<file path="src/rtl/mem_stage_sb_pkg.sv">
// Shared types and helpers for the memory stage: buffer entry layout, FSM
// states, opcode/funct3 constants and byte-lane steering functions.
package mem_pkg;

  localparam logic [6:0] OP_LOAD  = 7'b0000011;
  localparam logic [6:0] OP_STORE = 7'b0100011;
  localparam logic [6:0] OP_JAL   = 7'b1101111;
  localparam logic [6:0] OP_JALR  = 7'b1100111;
  localparam logic [6:0] OP_AUIPC = 7'b0010111;

  localparam logic [2:0] F3_B  = 3'b000;
  localparam logic [2:0] F3_H  = 3'b001;
  localparam logic [2:0] F3_W  = 3'b010;
  localparam logic [2:0] F3_BU = 3'b100;
  localparam logic [2:0] F3_HU = 3'b101;

  typedef struct packed {
    logic [29:0] addr;
    logic [3:0]  be;
    logic [31:0] wdata;
  } sb_entry_t;

  typedef enum logic [1:0] {IDLE, LOAD, HOLD, DRAIN} mem_state_t;

  // Byte enables for a store of the given size, moved to the addressed lane.
  function automatic logic [3:0] store_be(input logic [1:0] size, input logic [1:0] off);
    logic [3:0] base;
    case (size)
      2'b00:   base = 4'b0001;
      2'b01:   base = 4'b0011;
      default: base = 4'b1111;
    endcase
    return base << off;
  endfunction

  function automatic logic [31:0] load_extract(input logic [31:0] rdata,
                                               input logic [1:0]  off,
                                               input logic [2:0]  f3);
    logic [31:0] sh;
    sh = rdata >> {off, 3'b000};
    case (f3)
      F3_B:    return {{24{sh[7]}}, sh[7:0]};
      F3_H:    return {{16{sh[15]}}, sh[15:0]};
      F3_BU:   return {24'd0, sh[7:0]};
      F3_HU:   return {16'd0, sh[15:0]};
      default: return sh;
    endcase
  endfunction

endpackage

</file>
<file path="src/rtl/mem_stage_sb_if.sv">
// Bus bundle of the memory stage: EX handshake, memory port and WB register.
interface mem_stage_sb_if #(
  parameter int unsigned BITSIZE = 32
);
  logic               halt_i;
  logic               valid_i;
  logic               ack_o;
  logic [BITSIZE-1:0] instr_i;
  logic [BITSIZE-1:0] result_i;
  logic [BITSIZE-1:0] rs2_i;
  logic [BITSIZE-1:0] pc_i;
  logic               mem_req_o;
  logic               mem_we_o;
  logic [3:0]         mem_be_o;
  logic [BITSIZE-1:0] mem_addr_o;
  logic [BITSIZE-1:0] mem_wdata_o;
  logic               mem_ack_i;
  logic [BITSIZE-1:0] mem_rdata_i;
  logic               ack_i;
  logic               valid_o;
  logic [BITSIZE-1:0] instr_o;
  logic [BITSIZE-1:0] data_o;
  logic               misalign_o;
  logic               drained_o;

  modport slave (
    input  halt_i, valid_i, instr_i, result_i, rs2_i, pc_i,
           mem_ack_i, mem_rdata_i, ack_i,
    output ack_o, mem_req_o, mem_we_o, mem_be_o, mem_addr_o, mem_wdata_o,
           valid_o, instr_o, data_o, misalign_o, drained_o
  );

  modport master (
    output halt_i, valid_i, instr_i, result_i, rs2_i, pc_i,
           mem_ack_i, mem_rdata_i, ack_i,
    input  ack_o, mem_req_o, mem_we_o, mem_be_o, mem_addr_o, mem_wdata_o,
           valid_o, instr_o, data_o, misalign_o, drained_o
  );
endinterface

</file>
<file path="src/rtl/mem_stage_sb_store_buffer.sv">
// In-order posted-store FIFO with a parallel word-address match against all
// live entries, used to hold back loads that would bypass an older store.
module store_buffer
  import mem_pkg::*;
#(
  parameter int unsigned SB_DEPTH = 4
) (
  input  logic        clk,
  input  logic        rstn_i,
  input  logic        push,
  input  sb_entry_t   push_entry,
  input  logic        pop,
  input  logic [29:0] cmp_addr,
  output sb_entry_t   head,
  output logic        full,
  output logic        empty,
  output logic        hit_o
);
  localparam int unsigned PW = $clog2(SB_DEPTH);

  sb_entry_t             entries [SB_DEPTH];
  logic [SB_DEPTH-1:0]   live;
  logic [PW-1:0]         wr_ptr;
  logic [PW-1:0]         rd_ptr;
  logic [PW:0]           count;

  always_ff @(posedge clk or negedge rstn_i) begin
    if (!rstn_i) begin
      wr_ptr <= '0;
      rd_ptr <= '0;
      count  <= '0;
      live   <= '0;
    end else begin
      if (pop) begin
        rd_ptr       <= rd_ptr + 1'b1;
        live[rd_ptr] <= 1'b0;
      end
      if (push) begin
        wr_ptr       <= wr_ptr + 1'b1;
        live[wr_ptr] <= 1'b1;
      end
      case ({push, pop})
        2'b10:   count <= count + 1'b1;
        2'b01:   count <= count - 1'b1;
        default: ;
      endcase
    end
  end

  always_ff @(posedge clk) begin
    if (push) entries[wr_ptr] <= push_entry;
  end

  always_comb begin
    hit_o = 1'b0;
    for (int unsigned i = 0; i < SB_DEPTH; i++) begin
      if (live[i] && entries[i].addr == cmp_addr) hit_o = 1'b1;
    end
  end

  assign head  = entries[rd_ptr];
  assign full  = (count == (PW+1)'(SB_DEPTH));
  assign empty = (count == '0);

endmodule

</file>
<file path="src/rtl/mem_stage_sb.sv">
// EX->WB memory stage: stores retire into a posted buffer drained in the
// background; loads use the memory port once no older store to the word waits.
module mem_stage_sb
  import mem_pkg::*;
#(
  parameter int unsigned BITSIZE  = 32,
  parameter int unsigned SB_DEPTH = 4
) (
  input logic           clk,
  input logic           rstn_i,
  mem_stage_sb_if.slave bus
);
  mem_state_t state, state_nxt;

  logic [6:0]         opcode;
  logic [2:0]         f3;
  logic [1:0]         off;
  logic               is_load, is_store, is_link, misal;
  logic               out_free, run;

  logic               ack, push, pop, out_we, out_mis, hold_we, ld_start;
  logic [BITSIZE-1:0] out_data;

  logic [BITSIZE-1:0] ld_addr;
  logic [2:0]         ld_f3;
  logic [BITSIZE-1:0] ld_data;
  logic [BITSIZE-1:0] hold_data;

  logic               valid_q, mis_q;
  logic [BITSIZE-1:0] instr_q, data_q;

  sb_entry_t          push_entry, head;
  logic               sb_full, sb_empty, sb_hit;

  assign opcode   = bus.instr_i[6:0];
  assign f3       = bus.instr_i[14:12];
  assign off      = bus.result_i[1:0];
  assign is_load  = (opcode == OP_LOAD);
  assign is_store = (opcode == OP_STORE);
  assign is_link  = (opcode == OP_JAL) || (opcode == OP_JALR) || (opcode == OP_AUIPC);
  assign misal    = (is_load || is_store) &&
                    ((f3[1:0] == 2'b01 && off[0]) || (f3[1:0] == 2'b10 && off != 2'b00));
  assign out_free = !valid_q || bus.ack_i;
  assign run      = !bus.halt_i;
  assign ld_data  = load_extract(bus.mem_rdata_i, ld_addr[1:0], ld_f3);

  assign push_entry.addr  = bus.result_i[31:2];
  assign push_entry.be    = store_be(f3[1:0], off);
  assign push_entry.wdata = bus.rs2_i << {off, 3'b000};

  store_buffer #(.SB_DEPTH(SB_DEPTH)) u_sb (
    .clk        (clk),
    .rstn_i     (rstn_i),
    .push       (push),
    .push_entry (push_entry),
    .pop        (pop),
    .cmp_addr   (bus.result_i[31:2]),
    .head       (head),
    .full       (sb_full),
    .empty      (sb_empty),
    .hit_o      (sb_hit)
  );

  always_ff @(posedge clk or negedge rstn_i) begin
    if (!rstn_i)  state <= IDLE;
    else if (run) state <= state_nxt;
  end

  always_comb begin
    state_nxt = state;
    case (state)
      IDLE:  if (bus.valid_i && is_load && !misal && !sb_hit) state_nxt = LOAD;
             else if (!sb_empty)                              state_nxt = DRAIN;
      LOAD:  if (bus.mem_ack_i) state_nxt = out_free ? IDLE : HOLD;
      HOLD:  if (out_free)      state_nxt = IDLE;
      DRAIN: if (bus.mem_ack_i) state_nxt = IDLE;
      default: state_nxt = IDLE;
    endcase
  end

  // EX keeps presenting a load until it is acked, so in LOAD/HOLD valid_i
  // is that same load and only non-load traffic is taken in IDLE/DRAIN.
  always_comb begin
    ack      = 1'b0;
    push     = 1'b0;
    pop      = 1'b0;
    out_we   = 1'b0;
    out_mis  = 1'b0;
    out_data = '0;
    hold_we  = 1'b0;
    ld_start = 1'b0;
    case (state)
      IDLE, DRAIN: begin
        if (bus.valid_i) begin
          if (misal) begin
            if (out_free) begin
              ack     = 1'b1;
              out_we  = 1'b1;
              out_mis = 1'b1;
            end
          end else if (is_store) begin
            if (out_free && !sb_full) begin
              ack    = 1'b1;
              push   = 1'b1;
              out_we = 1'b1;
            end
          end else if (!is_load) begin
            if (out_free) begin
              ack      = 1'b1;
              out_we   = 1'b1;
              out_data = is_link ? bus.pc_i + BITSIZE'(4) : bus.result_i;
            end
          end
        end
        if (state == IDLE) ld_start = bus.valid_i && is_load && !misal && !sb_hit;
        else               pop      = bus.mem_ack_i;
      end
      LOAD: begin
        if (bus.mem_ack_i) begin
          if (out_free) begin
            ack      = 1'b1;
            out_we   = 1'b1;
            out_data = ld_data;
          end else begin
            hold_we = 1'b1;
          end
        end
      end
      HOLD: begin
        if (out_free) begin
          ack      = 1'b1;
          out_we   = 1'b1;
          out_data = hold_data;
        end
      end
      default: ;
    endcase
    if (!run) begin
      ack      = 1'b0;
      push     = 1'b0;
      pop      = 1'b0;
      out_we   = 1'b0;
      hold_we  = 1'b0;
      ld_start = 1'b0;
    end
  end

  always_ff @(posedge clk or negedge rstn_i) begin
    if (!rstn_i) begin
      ld_addr   <= '0;
      ld_f3     <= '0;
      hold_data <= '0;
    end else if (run) begin
      if (ld_start) begin
        ld_addr <= bus.result_i;
        ld_f3   <= f3;
      end
      if (hold_we) hold_data <= ld_data;
    end
  end

  always_ff @(posedge clk or negedge rstn_i) begin
    if (!rstn_i) begin
      valid_q <= 1'b0;
      mis_q   <= 1'b0;
      instr_q <= '0;
      data_q  <= '0;
    end else if (run) begin
      if (out_we) begin
        valid_q <= 1'b1;
        mis_q   <= out_mis;
        instr_q <= bus.instr_i;
        data_q  <= out_data;
      end else if (bus.ack_i) begin
        valid_q <= 1'b0;
        mis_q   <= 1'b0;
      end
    end
  end

  assign bus.ack_o       = ack;
  assign bus.valid_o     = valid_q;
  assign bus.misalign_o  = mis_q;
  assign bus.instr_o     = instr_q;
  assign bus.data_o      = data_q;
  assign bus.mem_req_o   = (state == LOAD) || (state == DRAIN);
  assign bus.mem_we_o    = (state == DRAIN);
  assign bus.mem_be_o    = (state == LOAD)  ? 4'hF :
                           (state == DRAIN) ? head.be : 4'h0;
  assign bus.mem_addr_o  = (state == LOAD)  ? {ld_addr[31:2], 2'b00} :
                           (state == DRAIN) ? {head.addr, 2'b00} : '0;
  assign bus.mem_wdata_o = (state == DRAIN) ? head.wdata : '0;
  assign bus.drained_o   = sb_empty && (state == IDLE);

endmodule

</file>
<file path="src/flat_wrapper.sv">
// flat-port wrapper written by rule: the top's interface ports become plain ports
module mem_stage_sb_flat import mem_pkg::*;
#(
  parameter int unsigned BITSIZE  = 32,
  parameter int unsigned SB_DEPTH = 4
)
  (clk, rstn_i, bus_halt_i, bus_valid_i, bus_instr_i, bus_result_i, bus_rs2_i, bus_pc_i, bus_mem_ack_i, bus_mem_rdata_i, bus_ack_i, bus_ack_o, bus_mem_req_o, bus_mem_we_o, bus_mem_be_o, bus_mem_addr_o, bus_mem_wdata_o, bus_valid_o, bus_instr_o, bus_data_o, bus_misalign_o, bus_drained_o);
  mem_stage_sb_if #(.BITSIZE(BITSIZE)) bus_i ();
  input logic clk;
  input logic rstn_i;
  input wire logic [$bits(bus_i.halt_i)-1:0] bus_halt_i;
  input wire logic [$bits(bus_i.valid_i)-1:0] bus_valid_i;
  input wire logic [$bits(bus_i.instr_i)-1:0] bus_instr_i;
  input wire logic [$bits(bus_i.result_i)-1:0] bus_result_i;
  input wire logic [$bits(bus_i.rs2_i)-1:0] bus_rs2_i;
  input wire logic [$bits(bus_i.pc_i)-1:0] bus_pc_i;
  input wire logic [$bits(bus_i.mem_ack_i)-1:0] bus_mem_ack_i;
  input wire logic [$bits(bus_i.mem_rdata_i)-1:0] bus_mem_rdata_i;
  input wire logic [$bits(bus_i.ack_i)-1:0] bus_ack_i;
  output wire logic [$bits(bus_i.ack_o)-1:0] bus_ack_o;
  output wire logic [$bits(bus_i.mem_req_o)-1:0] bus_mem_req_o;
  output wire logic [$bits(bus_i.mem_we_o)-1:0] bus_mem_we_o;
  output wire logic [$bits(bus_i.mem_be_o)-1:0] bus_mem_be_o;
  output wire logic [$bits(bus_i.mem_addr_o)-1:0] bus_mem_addr_o;
  output wire logic [$bits(bus_i.mem_wdata_o)-1:0] bus_mem_wdata_o;
  output wire logic [$bits(bus_i.valid_o)-1:0] bus_valid_o;
  output wire logic [$bits(bus_i.instr_o)-1:0] bus_instr_o;
  output wire logic [$bits(bus_i.data_o)-1:0] bus_data_o;
  output wire logic [$bits(bus_i.misalign_o)-1:0] bus_misalign_o;
  output wire logic [$bits(bus_i.drained_o)-1:0] bus_drained_o;
  assign bus_i.halt_i = bus_halt_i;
  assign bus_i.valid_i = bus_valid_i;
  assign bus_i.instr_i = bus_instr_i;
  assign bus_i.result_i = bus_result_i;
  assign bus_i.rs2_i = bus_rs2_i;
  assign bus_i.pc_i = bus_pc_i;
  assign bus_i.mem_ack_i = bus_mem_ack_i;
  assign bus_i.mem_rdata_i = bus_mem_rdata_i;
  assign bus_i.ack_i = bus_ack_i;
  assign bus_ack_o = bus_i.ack_o;
  assign bus_mem_req_o = bus_i.mem_req_o;
  assign bus_mem_we_o = bus_i.mem_we_o;
  assign bus_mem_be_o = bus_i.mem_be_o;
  assign bus_mem_addr_o = bus_i.mem_addr_o;
  assign bus_mem_wdata_o = bus_i.mem_wdata_o;
  assign bus_valid_o = bus_i.valid_o;
  assign bus_instr_o = bus_i.instr_o;
  assign bus_data_o = bus_i.data_o;
  assign bus_misalign_o = bus_i.misalign_o;
  assign bus_drained_o = bus_i.drained_o;
  mem_stage_sb #(.BITSIZE(BITSIZE), .SB_DEPTH(SB_DEPTH)) u_core (.clk(clk), .rstn_i(rstn_i), .bus(bus_i));
endmodule
</file>
<file path="config.mk">
export PLATFORM = ihp-sg13g2
export DESIGN_NAME = mem_stage_sb_flat
export DESIGN_NICKNAME = d
export VERILOG_FILES = /design/src/rtl/mem_stage_sb_pkg.sv /design/src/rtl/mem_stage_sb_if.sv /design/src/rtl/mem_stage_sb_store_buffer.sv /design/src/rtl/mem_stage_sb.sv /design/src/flat_wrapper.sv
export SDC_FILE = /design/constraint.sdc
export NUM_CORES = 1
export LEC_CHECK = 0
export BUFFER_PORTS_ARGS = -buffer_cell sg13g2_buf_2
export CAP_MARGIN = 30
export CORE_MARGIN = 25
export CORE_UTILIZATION = 25
export CTS_CLUSTER_DIAMETER = 100
export CTS_CLUSTER_SIZE = 7
export DETAILED_ROUTE_END_ITERATION = 7
export GPL_TIMING_DRIVEN = 0
export PLACE_DENSITY = 0.49
export SETUP_SLACK_MARGIN = 0.05
export SLEW_MARGIN = 20
export SYNTH_ARGS = -nofsm -noshare
export SYNTH_HDL_FRONTEND = slang
export SYNTH_SLANG_ARGS = --single-unit
</file>
<file path="constraint.sdc">
create_clock -name clk -period 2.15 [get_ports clk]
set_input_delay 0.645 -clock clk [delete_from_list [all_inputs] [get_ports clk]]
set_output_delay 0.645 -clock clk [all_outputs]
set_load 0.02 [all_outputs]
</file>
==> impl_metrics.ini, run 1 <==
[place]
place_ws_ns = -1.30
dpl_cell_area_um2 = 46800
dp_hpwl_mm = 103
io_buffers = 253
gp_congestion = 0.587

[sta]
drv_fanout = 1
hold_ws_ns = 0.281
fin_crit_ns = 2.20
fin_ws_ns = -0.0536
clock_skew_ns = 0.0427
relSlewSlack_pct = 84.0
setup_viol = 9
setup_tns_ns = -0.285
report.final.slew_viol_count = 0
rsz0062_at_grt = yes
fmax_ghz = 0.454
period_share_pct = 102
tightest_slew_ns = 0.402
hold_viol = 0

[finish]
stdcell_area_um2 = 54600
final_nets = 3162
final_util_pct = 33.7
drive_above_1_share_pct = 24.1
area_delta_synth_final_pct = 32.8
fill_cells = 10300
n_antenna_cell = 0

[logic_synthesis]
synth-simple-area-share_pct = 11.2
synth_xor_area_share_pct = 5.40
synth.ff_latch_count = 410
synth.avg_cell_area_um2 = 19.5
synth-compound-area-share_pct = 9.76
synth_comb_area_leader = multiplexers
synthMuxAreaShare_pct = 16.9
synthCells = 2108
ys_types = 36
synth_area_um2 = 41100
yosys_warnings = 1
yosysSeqAreaShare_pct = 48.8

[clocking]
clk_pin_slew_ns = 0.02
cts_hold_buf = 0
clockBufferDepth = 3
htree_levels = 4
cts_buffers = 78
cts_tree = done
numClockSinks = 410
clock_latency_ns = 0.36
cts_root_buffer = buf_16

[floorplan]
die_w_um = 456
start_util_pct = 25.3
io-pin-count = 304
dieArea_um2 = 208000
die_h_um = 456
design.core.area_um2 = 162000
num_rows = 106
n_tap_cell = 0

[detailed_routing]
vias = 18200
remaining_drc_errors = 0
wl_per_cell_um = 42.4
wl_metal2_mm = 61.3
wl_mm = 128
antenna_left = 0
via_per_inst = 6.07
dr_wl_metal4_mm = 2.89
wl_metal3_mm = 63.3
drtIter0Drc = 1009
first_pass_iters = 5

[worst_setup_path]
crit_path_max_incr_delay_ns = 0.14
cp-start-kind = input port
critPathSlowestCell = buf_4
cp_cell_sequence = buf_2 -> or2_1 -> nor4_2 -> buf_4 -> a21o_1 -> a21oi_2 -> nor2_2 -> buf_8 -> inv_8 -> buf_16
critical_path_class = input port to primary output
critPathMaxFanout = 4
crit_arrival_ns = 1.56
crit_buf_inv = 5
cp.required_ns = 1.50
cp-end-kind = primary output
cp_top_family = buffers and inverters

[job]
drv_cap = 0

[hold_path]
hold_path_class = flop to flop

[global_route]
grt.overflow.total = 0
first_global_vias = 19400
grt_use_total_pct = 7.72
grt_max_degree = 17
grt_pass1_wl_mm = 173
antenna_found_initial = 0

[run_status]
violations = fanout limit, setup timing
status = complete, but fails checks

[power_and_ir_drop]
power_density_nw_per_um2 = 510
peakVddDrop_mv = 8.34
power_leakage_uw = 7.14
## stage by stage
| step | cells | power (uW) |
|---|---|---|
| finish | 3004 | 27800 |
| global route | 3004 | 28700 |
| CTS | 2971 | 27200 |
| detailed placement | 2808 | 18300 |
| global placement | 2625 | 18100 |
| floorplan | 2372 | 16100 |
## per-layer routing
metal	share of wire, %	vias up	global-route usage (%)
Metal1	-	9299	-
Metal2	48	8645	16.9
Metal3	50	288	14.0
Metal4	2.3	4	0.271
Metal5	0.0063	-	0
## state kept, by name, indices dropped and copies added, names as in the netlist, 2 cells and up
name	cells
u_core.hold_data	32
u_core.u_sb.rd_ptr	2
u_core.u_sb.wr_ptr	2
u_core.u_sb.entries	264
u_core.state	2
u_core.bus.data_o	32
u_core.u_sb.count	3
u_core.bus.instr_o	32
u_core.ld_addr	32
u_core.ld_f3	3
u_core.u_sb.live	4
## area by class of cell
type                       instances  area (um^2)  share of cell area (%)
buffer                           230         3640                    6.66
clock buffer                      81         3670                    6.73
clock inverter                     7         56.2                   0.103
inverter                          41          241                   0.442
multi-input combinational       1421        18200                    33.4
sequential                       410        20100                    36.8
tie                              266         1930                    3.53
timing repair buffer             548         6770                    12.4
## cell families (layout without fill, tap and decap cells)
kind of cell / after synthesis / count (layout)
AOI/OAI and AO/OA: 413 / 413
xor gates and xnor gates: 153 / 153
buffers and inverters: 275 / 907
DFF: 410 / 410
muxes: 310 / 310
other: 2 / 266
and+or+nand+nor: 545 / 545
## cell usage in the layout (no fill, tap or decap), types with 38 or more instances in the layout
| master | instances |
|---|---|
| tiehi | 264 |
| nor2b_1 | 44 |
| mux4_1 | 67 |
| nor2_1 | 49 |
| inv_1 | 38 |
| nand2_1 | 236 |
| xnor2_1 | 133 |
| a22oi_1 | 58 |
| a21oi_1 | 87 |
| buf_16 | 132 |
| nand4_1 | 38 |
| buf_4 | 63 |
| dfrbpq_1 | 407 |
| buf_2 | 310 |
| o21ai_1 | 213 |
| buf_8 | 110 |
| mux2_1 | 243 |
| buf_1 | 244 |
## cell usage after synthesis
cell type	n	area, um^2
or3_1	3	38.1
nand2_1	238	1730
xnor2_1	133	1930
and2_1	11	99.8
nor4_2	1	21.8
or2_1	5	45.4
buf_8	27	637
or4_1	1	14.5
nand3b_1	5	63.5
a221oi_1	20	290
tiehi	1	7.26
a21o_1	12	152
o21ai_1	213	1930
buf_1	97	704
nand2b_1	4	36.3
xor2_1	20	290
buf_16	12	544
buf_4	43	624
nor2_1	75	544
mux4_1	67	2550
nor2b_1	80	726
nor4_1	16	174
a22oi_1	58	629
inv_1	40	218
mux2_1	243	4410
and4_1	8	116
inv_4	1	10.9
and3_1	11	140
nand4_1	38	414
nand3_1	27	245
buf_2	55	499
dfrbpq_1	410	20100
nor3_1	22	200
a21oi_1	108	980
a21oi_2	2	29.0
tielo	1	7.26
## path summary, 6_finish.rpt
check                                               start                         to  slack (ns)  depth (start not counted)
worst max-delay path                       bus_instr_i[3]                  bus_ack_o       -0.05                         10
worst min-delay path            u_core.u_sb.entries[0][0]  u_core.u_sb.entries[0][0]        0.28                          2
worst max register to register         u_core.bus.valid_o     u_core.bus.instr_o[13]        0.17                         12
worst min register to register  u_core.u_sb.entries[0][0]  u_core.u_sb.entries[0][0]        0.28                          2
max in group asynchronous                          rstn_i       u_core.u_sb.count[1]        0.29                          6
min in group asynchronous                          rstn_i      u_core.bus.data_o[26]        0.97                          3
## power breakdown
group	internal, uW	switching [uW]	total (uW)
Sequential	11700	341	12100
Clock	5490	2700	8190
Combinational	4120	3460	7580
Total	21300	6490	27800
## worst min-delay path: stages (launching register included)
cell and delay (ns):
dfrbpq_1 0.17, nand2_1 0.03, o21ai_1 0.04
## what timing repair did
| action | in CTS | in global routing |
|---|---|---|
| pin swaps | 32 | 64 |
| setup buffers | 84 | 46 |
| setup endpoints to repair | 382 | 356 |
| gates resized for setup | 244 | 245 |
| hold endpoints to repair | 0 | 0 |
Note: power is estimated with default switching activity, not from simulation.
==> inputs of run 2 (changes only) <==
--- a/config.mk
+++ b/config.mk
@@ -18,4 +18,5 @@
 export SLEW_MARGIN = 20
 export SYNTH_ARGS = -nofsm -noshare
 export SYNTH_HDL_FRONTEND = slang
+export SYNTH_HIERARCHICAL = 1
 export SYNTH_SLANG_ARGS = --single-unit
==> run 2 against run 1 <==
  * The flow still finishes with violations (fanout limit, setup timing)
  * Power is 1.5% lower
  * Synthesized cell count down 14%
  * Final cell count shrank 8.7%
  * Routed wire length fell by 1.9%
  * Critical path depth up 5
  * Critical endpoint is now u_core/ld_f3[1]
  * Largest power group unchanged
  * Highest routed layer unchanged
==> impl_metrics.ini, run 2 <==
[logic_synthesis]
yosys_most_used_dff = dfrbpq_1
synth_top_area_share_pct = 50.0
synth_xor_area_share_pct = 5.64
ys_types = 38
yosysSeqAreaShare_pct = 50.0
yosys_warnings = 5
synth_top_cell_by_area = dfrbpq_1
synth.avg_cell_area_um2 = 22.0
yosysMostFrequentCell = dfrbpq_1
synthCells = 1823
synth_common_cells = dfrbpq_1 (410), mux2_1 (397), and2_1 (101)
synth-compound-area-share_pct = 5.56
synth_area_um2 = 40200
synth-simple-area-share_pct = 8.75
synth_comb_area_leader = multiplexers
synth.area.top_cells = dfrbpq_1 (50%), mux2_1 (18%), mux4_1 (6.8%)
synth.ff_latch_count = 410
synthMuxAreaShare_pct = 24.8

[finish]
top_register = u_core/u_sb/entries
n_antenna_cell = 0
drive_above_1_share_pct = 24.7
final_util_pct = 34.8
stdcell_area_um2 = 55200
mostFrequentLayoutCell = dfrbpq_1
largest_reg_flops = 264
final_nets = 2901
area_delta_synth_final_pct = 37.5
fill_cells = 9861
layout_common_cells = dfrbpq_1 (406), mux2_1 (395), tiehi (264)

[detailed_routing]
antenna_left = 0
first_pass_iters = 5
wl_per_cell_um = 45.6
vias = 17000
remaining_drc_errors = 0
drtIter0Drc = 850
via_per_inst = 6.20
wl_mm = 125

[clocking]
clock_latency_ns = 0.35
clockBufferDepth = 3
cts_root_buffer = buf_16
cts_buffers = 80
numClockSinks = 410
cts_tree = done
htree_levels = 4
clk_pin_slew_ns = 0.02

[worst_setup_path]
cp.required_ns = 2.36
critPathSlowestCell = nand4_1
critical_path_class = input port to flop
timing.rr.start = u_core/state[0]
crit_path_max_incr_delay_ns = 0.26
cp-start-kind = input port
path_common_cell = nand4_1
cp-end-kind = flop
crit_arrival_ns = 2.39
cp_top_family = simple AND/OR/NAND/NOR gates
cp_cell_sequence = buf_2 -> buf_8 -> xnor2_1 -> nand4_1 -> nor4_1 -> nand4_1 -> nand4_1 -> nor2_1 -> nand4_1 -> nor2b_2 -> buf_8 -> buf_16 -> buf_1 -> buf_8 -> mux2_1
critPathMaxFanout = 8
crit_buf_inv = 6
startpoint = bus_result_i[10]

[sta]
relSlewSlack_pct = 81.7
tightest_slew_ns = 0.460
setup_viol = 23
clock_skew_ns = 0.0201
period_share_pct = 101
fmax_ghz = 0.459
hold_viol = 0
fin_ws_ns = -0.0296
rsz0062_at_grt = yes
fin_crit_ns = 2.18
report.final.slew_viol_count = 0
drv_fanout = 1
hold_ws_ns = 0.281

[place]
dpl_cell_area_um2 = 45900
io_buffers = 293
dp_hpwl_mm = 101
gp_congestion = 0.585

[hold_path]
hold_path_class = flop to flop
holdCritStartpoint = u_core/bus.data_o[3]

[job]
drv_cap = 0

[global_route]
first_global_vias = 18300
grt_pass1_wl_mm = 171
grt.overflow.total = 0
grt_max_degree = 17
antenna_found_initial = 4
grt_use_total_pct = 7.84

[floorplan]
die_h_um = 451
dieArea_um2 = 203000
n_tap_cell = 0
num_rows = 105
design.core.area_um2 = 159000
die_w_um = 451
io-pin-count = 304
start_util_pct = 25.3

[power_and_ir_drop]
power_density_nw_per_um2 = 497
power_uw = 27400
power_leakage_uw = 6.96
peakVddDrop_mv = 7.31

[run_status]
violations = fanout limit, setup timing
status = complete, but fails checks
==> run 2: changes by cell type in the layout (fill, tap and decap cells not counted), sizes merged, moves of 50 or more <==
cell,delta
a21oi,-50
and2,+90
buf,-66
mux2,+154
nand2,-155
nor2b,-52
o21ai,-141
==> run 2: routing by layer <==
| metal | part of all wire [%] | wire length (um) | vias to the layer above | global-route usage, % |
|---|---|---|---|---|
| Metal5 | 0.083 | 104 | - | 0 |
| Metal4 | 1.7 | 2130 | 12 | 0.0452 |
| Metal3 | 48 | 59500 | 306 | 13.5 |
| Metal2 | 51 | 63400 | 8164 | 18.2 |
| Metal1 | - | - | 8538 | - |
==> run 2: cells by family after synthesis <==
logic type / count (synthesis)
XOR/XNOR: 156
multiplexers: 469
buffers and inverters: 186
AO/OA/AOI/OAI: 215
flip-flops: 410
AND/OR/NAND/NOR: 385
other: 2
==> run 2: final cells by class <==
cell class | count | area (um^2) | area share (%)
clock inverter | 7 | 61.7 | 0.112
buffer | 137 | 2390 | 4.34
tie | 266 | 1930 | 3.50
multi-input combinational | 1225 | 18200 | 33.0
clock buffer | 84 | 3770 | 6.82
timing repair buffer | 572 | 8480 | 15.4
sequential | 410 | 20100 | 36.4
inverter | 43 | 249 | 0.450
==> run 2: report_power, final <==
part           internal, uW  switching (uW)
registers             11600             365
clock network          5630            2730
logic                  4030            3100
total                 21200            6190
==> run 2: timing repair <==
action / 4_1_cts / 5_1_grt
setup buffers: 46 / 73
hold buffers: 0 / 0
pin swaps: 45 / 52
setup endpoints to repair: 366 / 254
resized for setup: 397 / 176
==> run 2: through the flow <==
| step | setup slack, ns | instances | TNS (ns) |
|---|---|---|---|
| 5_1_grt | -0.149 | 2744 | -3.61 |
| 2_1_floorplan | 0.0617 | 2087 | 0 |
| 4_1_cts | -0.0814 | 2679 | -1.19 |
| 3_3_place_gp | -0.931 | 2380 | -178.53 |
| 6_report | -0.0296 | 2744 | -0.298 |
| 3_5_place_dp | -1.69 | 2544 | -239.39 |
==> run 2: worst min-delay path: stages (launching register included) <==
cell and delay (ns):
dfrbpq_1 0.17, nand2_1 0.04, o21ai_1 0.04
==> run 2: worst paths after layout <==
kind / to / slack, ns / cells after the start
max: u_core/ld_f3[1] / -0.03 / 15
min: u_core/bus.data_o[3] / 0.28 / 2
max reg2reg: u_core/bus.data_o[7] / 0.09 / 11
min reg2reg: u_core/bus.data_o[3] / 0.28 / 2
max in group asynchronous: u_core/bus.instr_o[18] / 0.15 / 6
min in group asynchronous: u_core/u_sb/rd_ptr[1] / 0.76 / 2
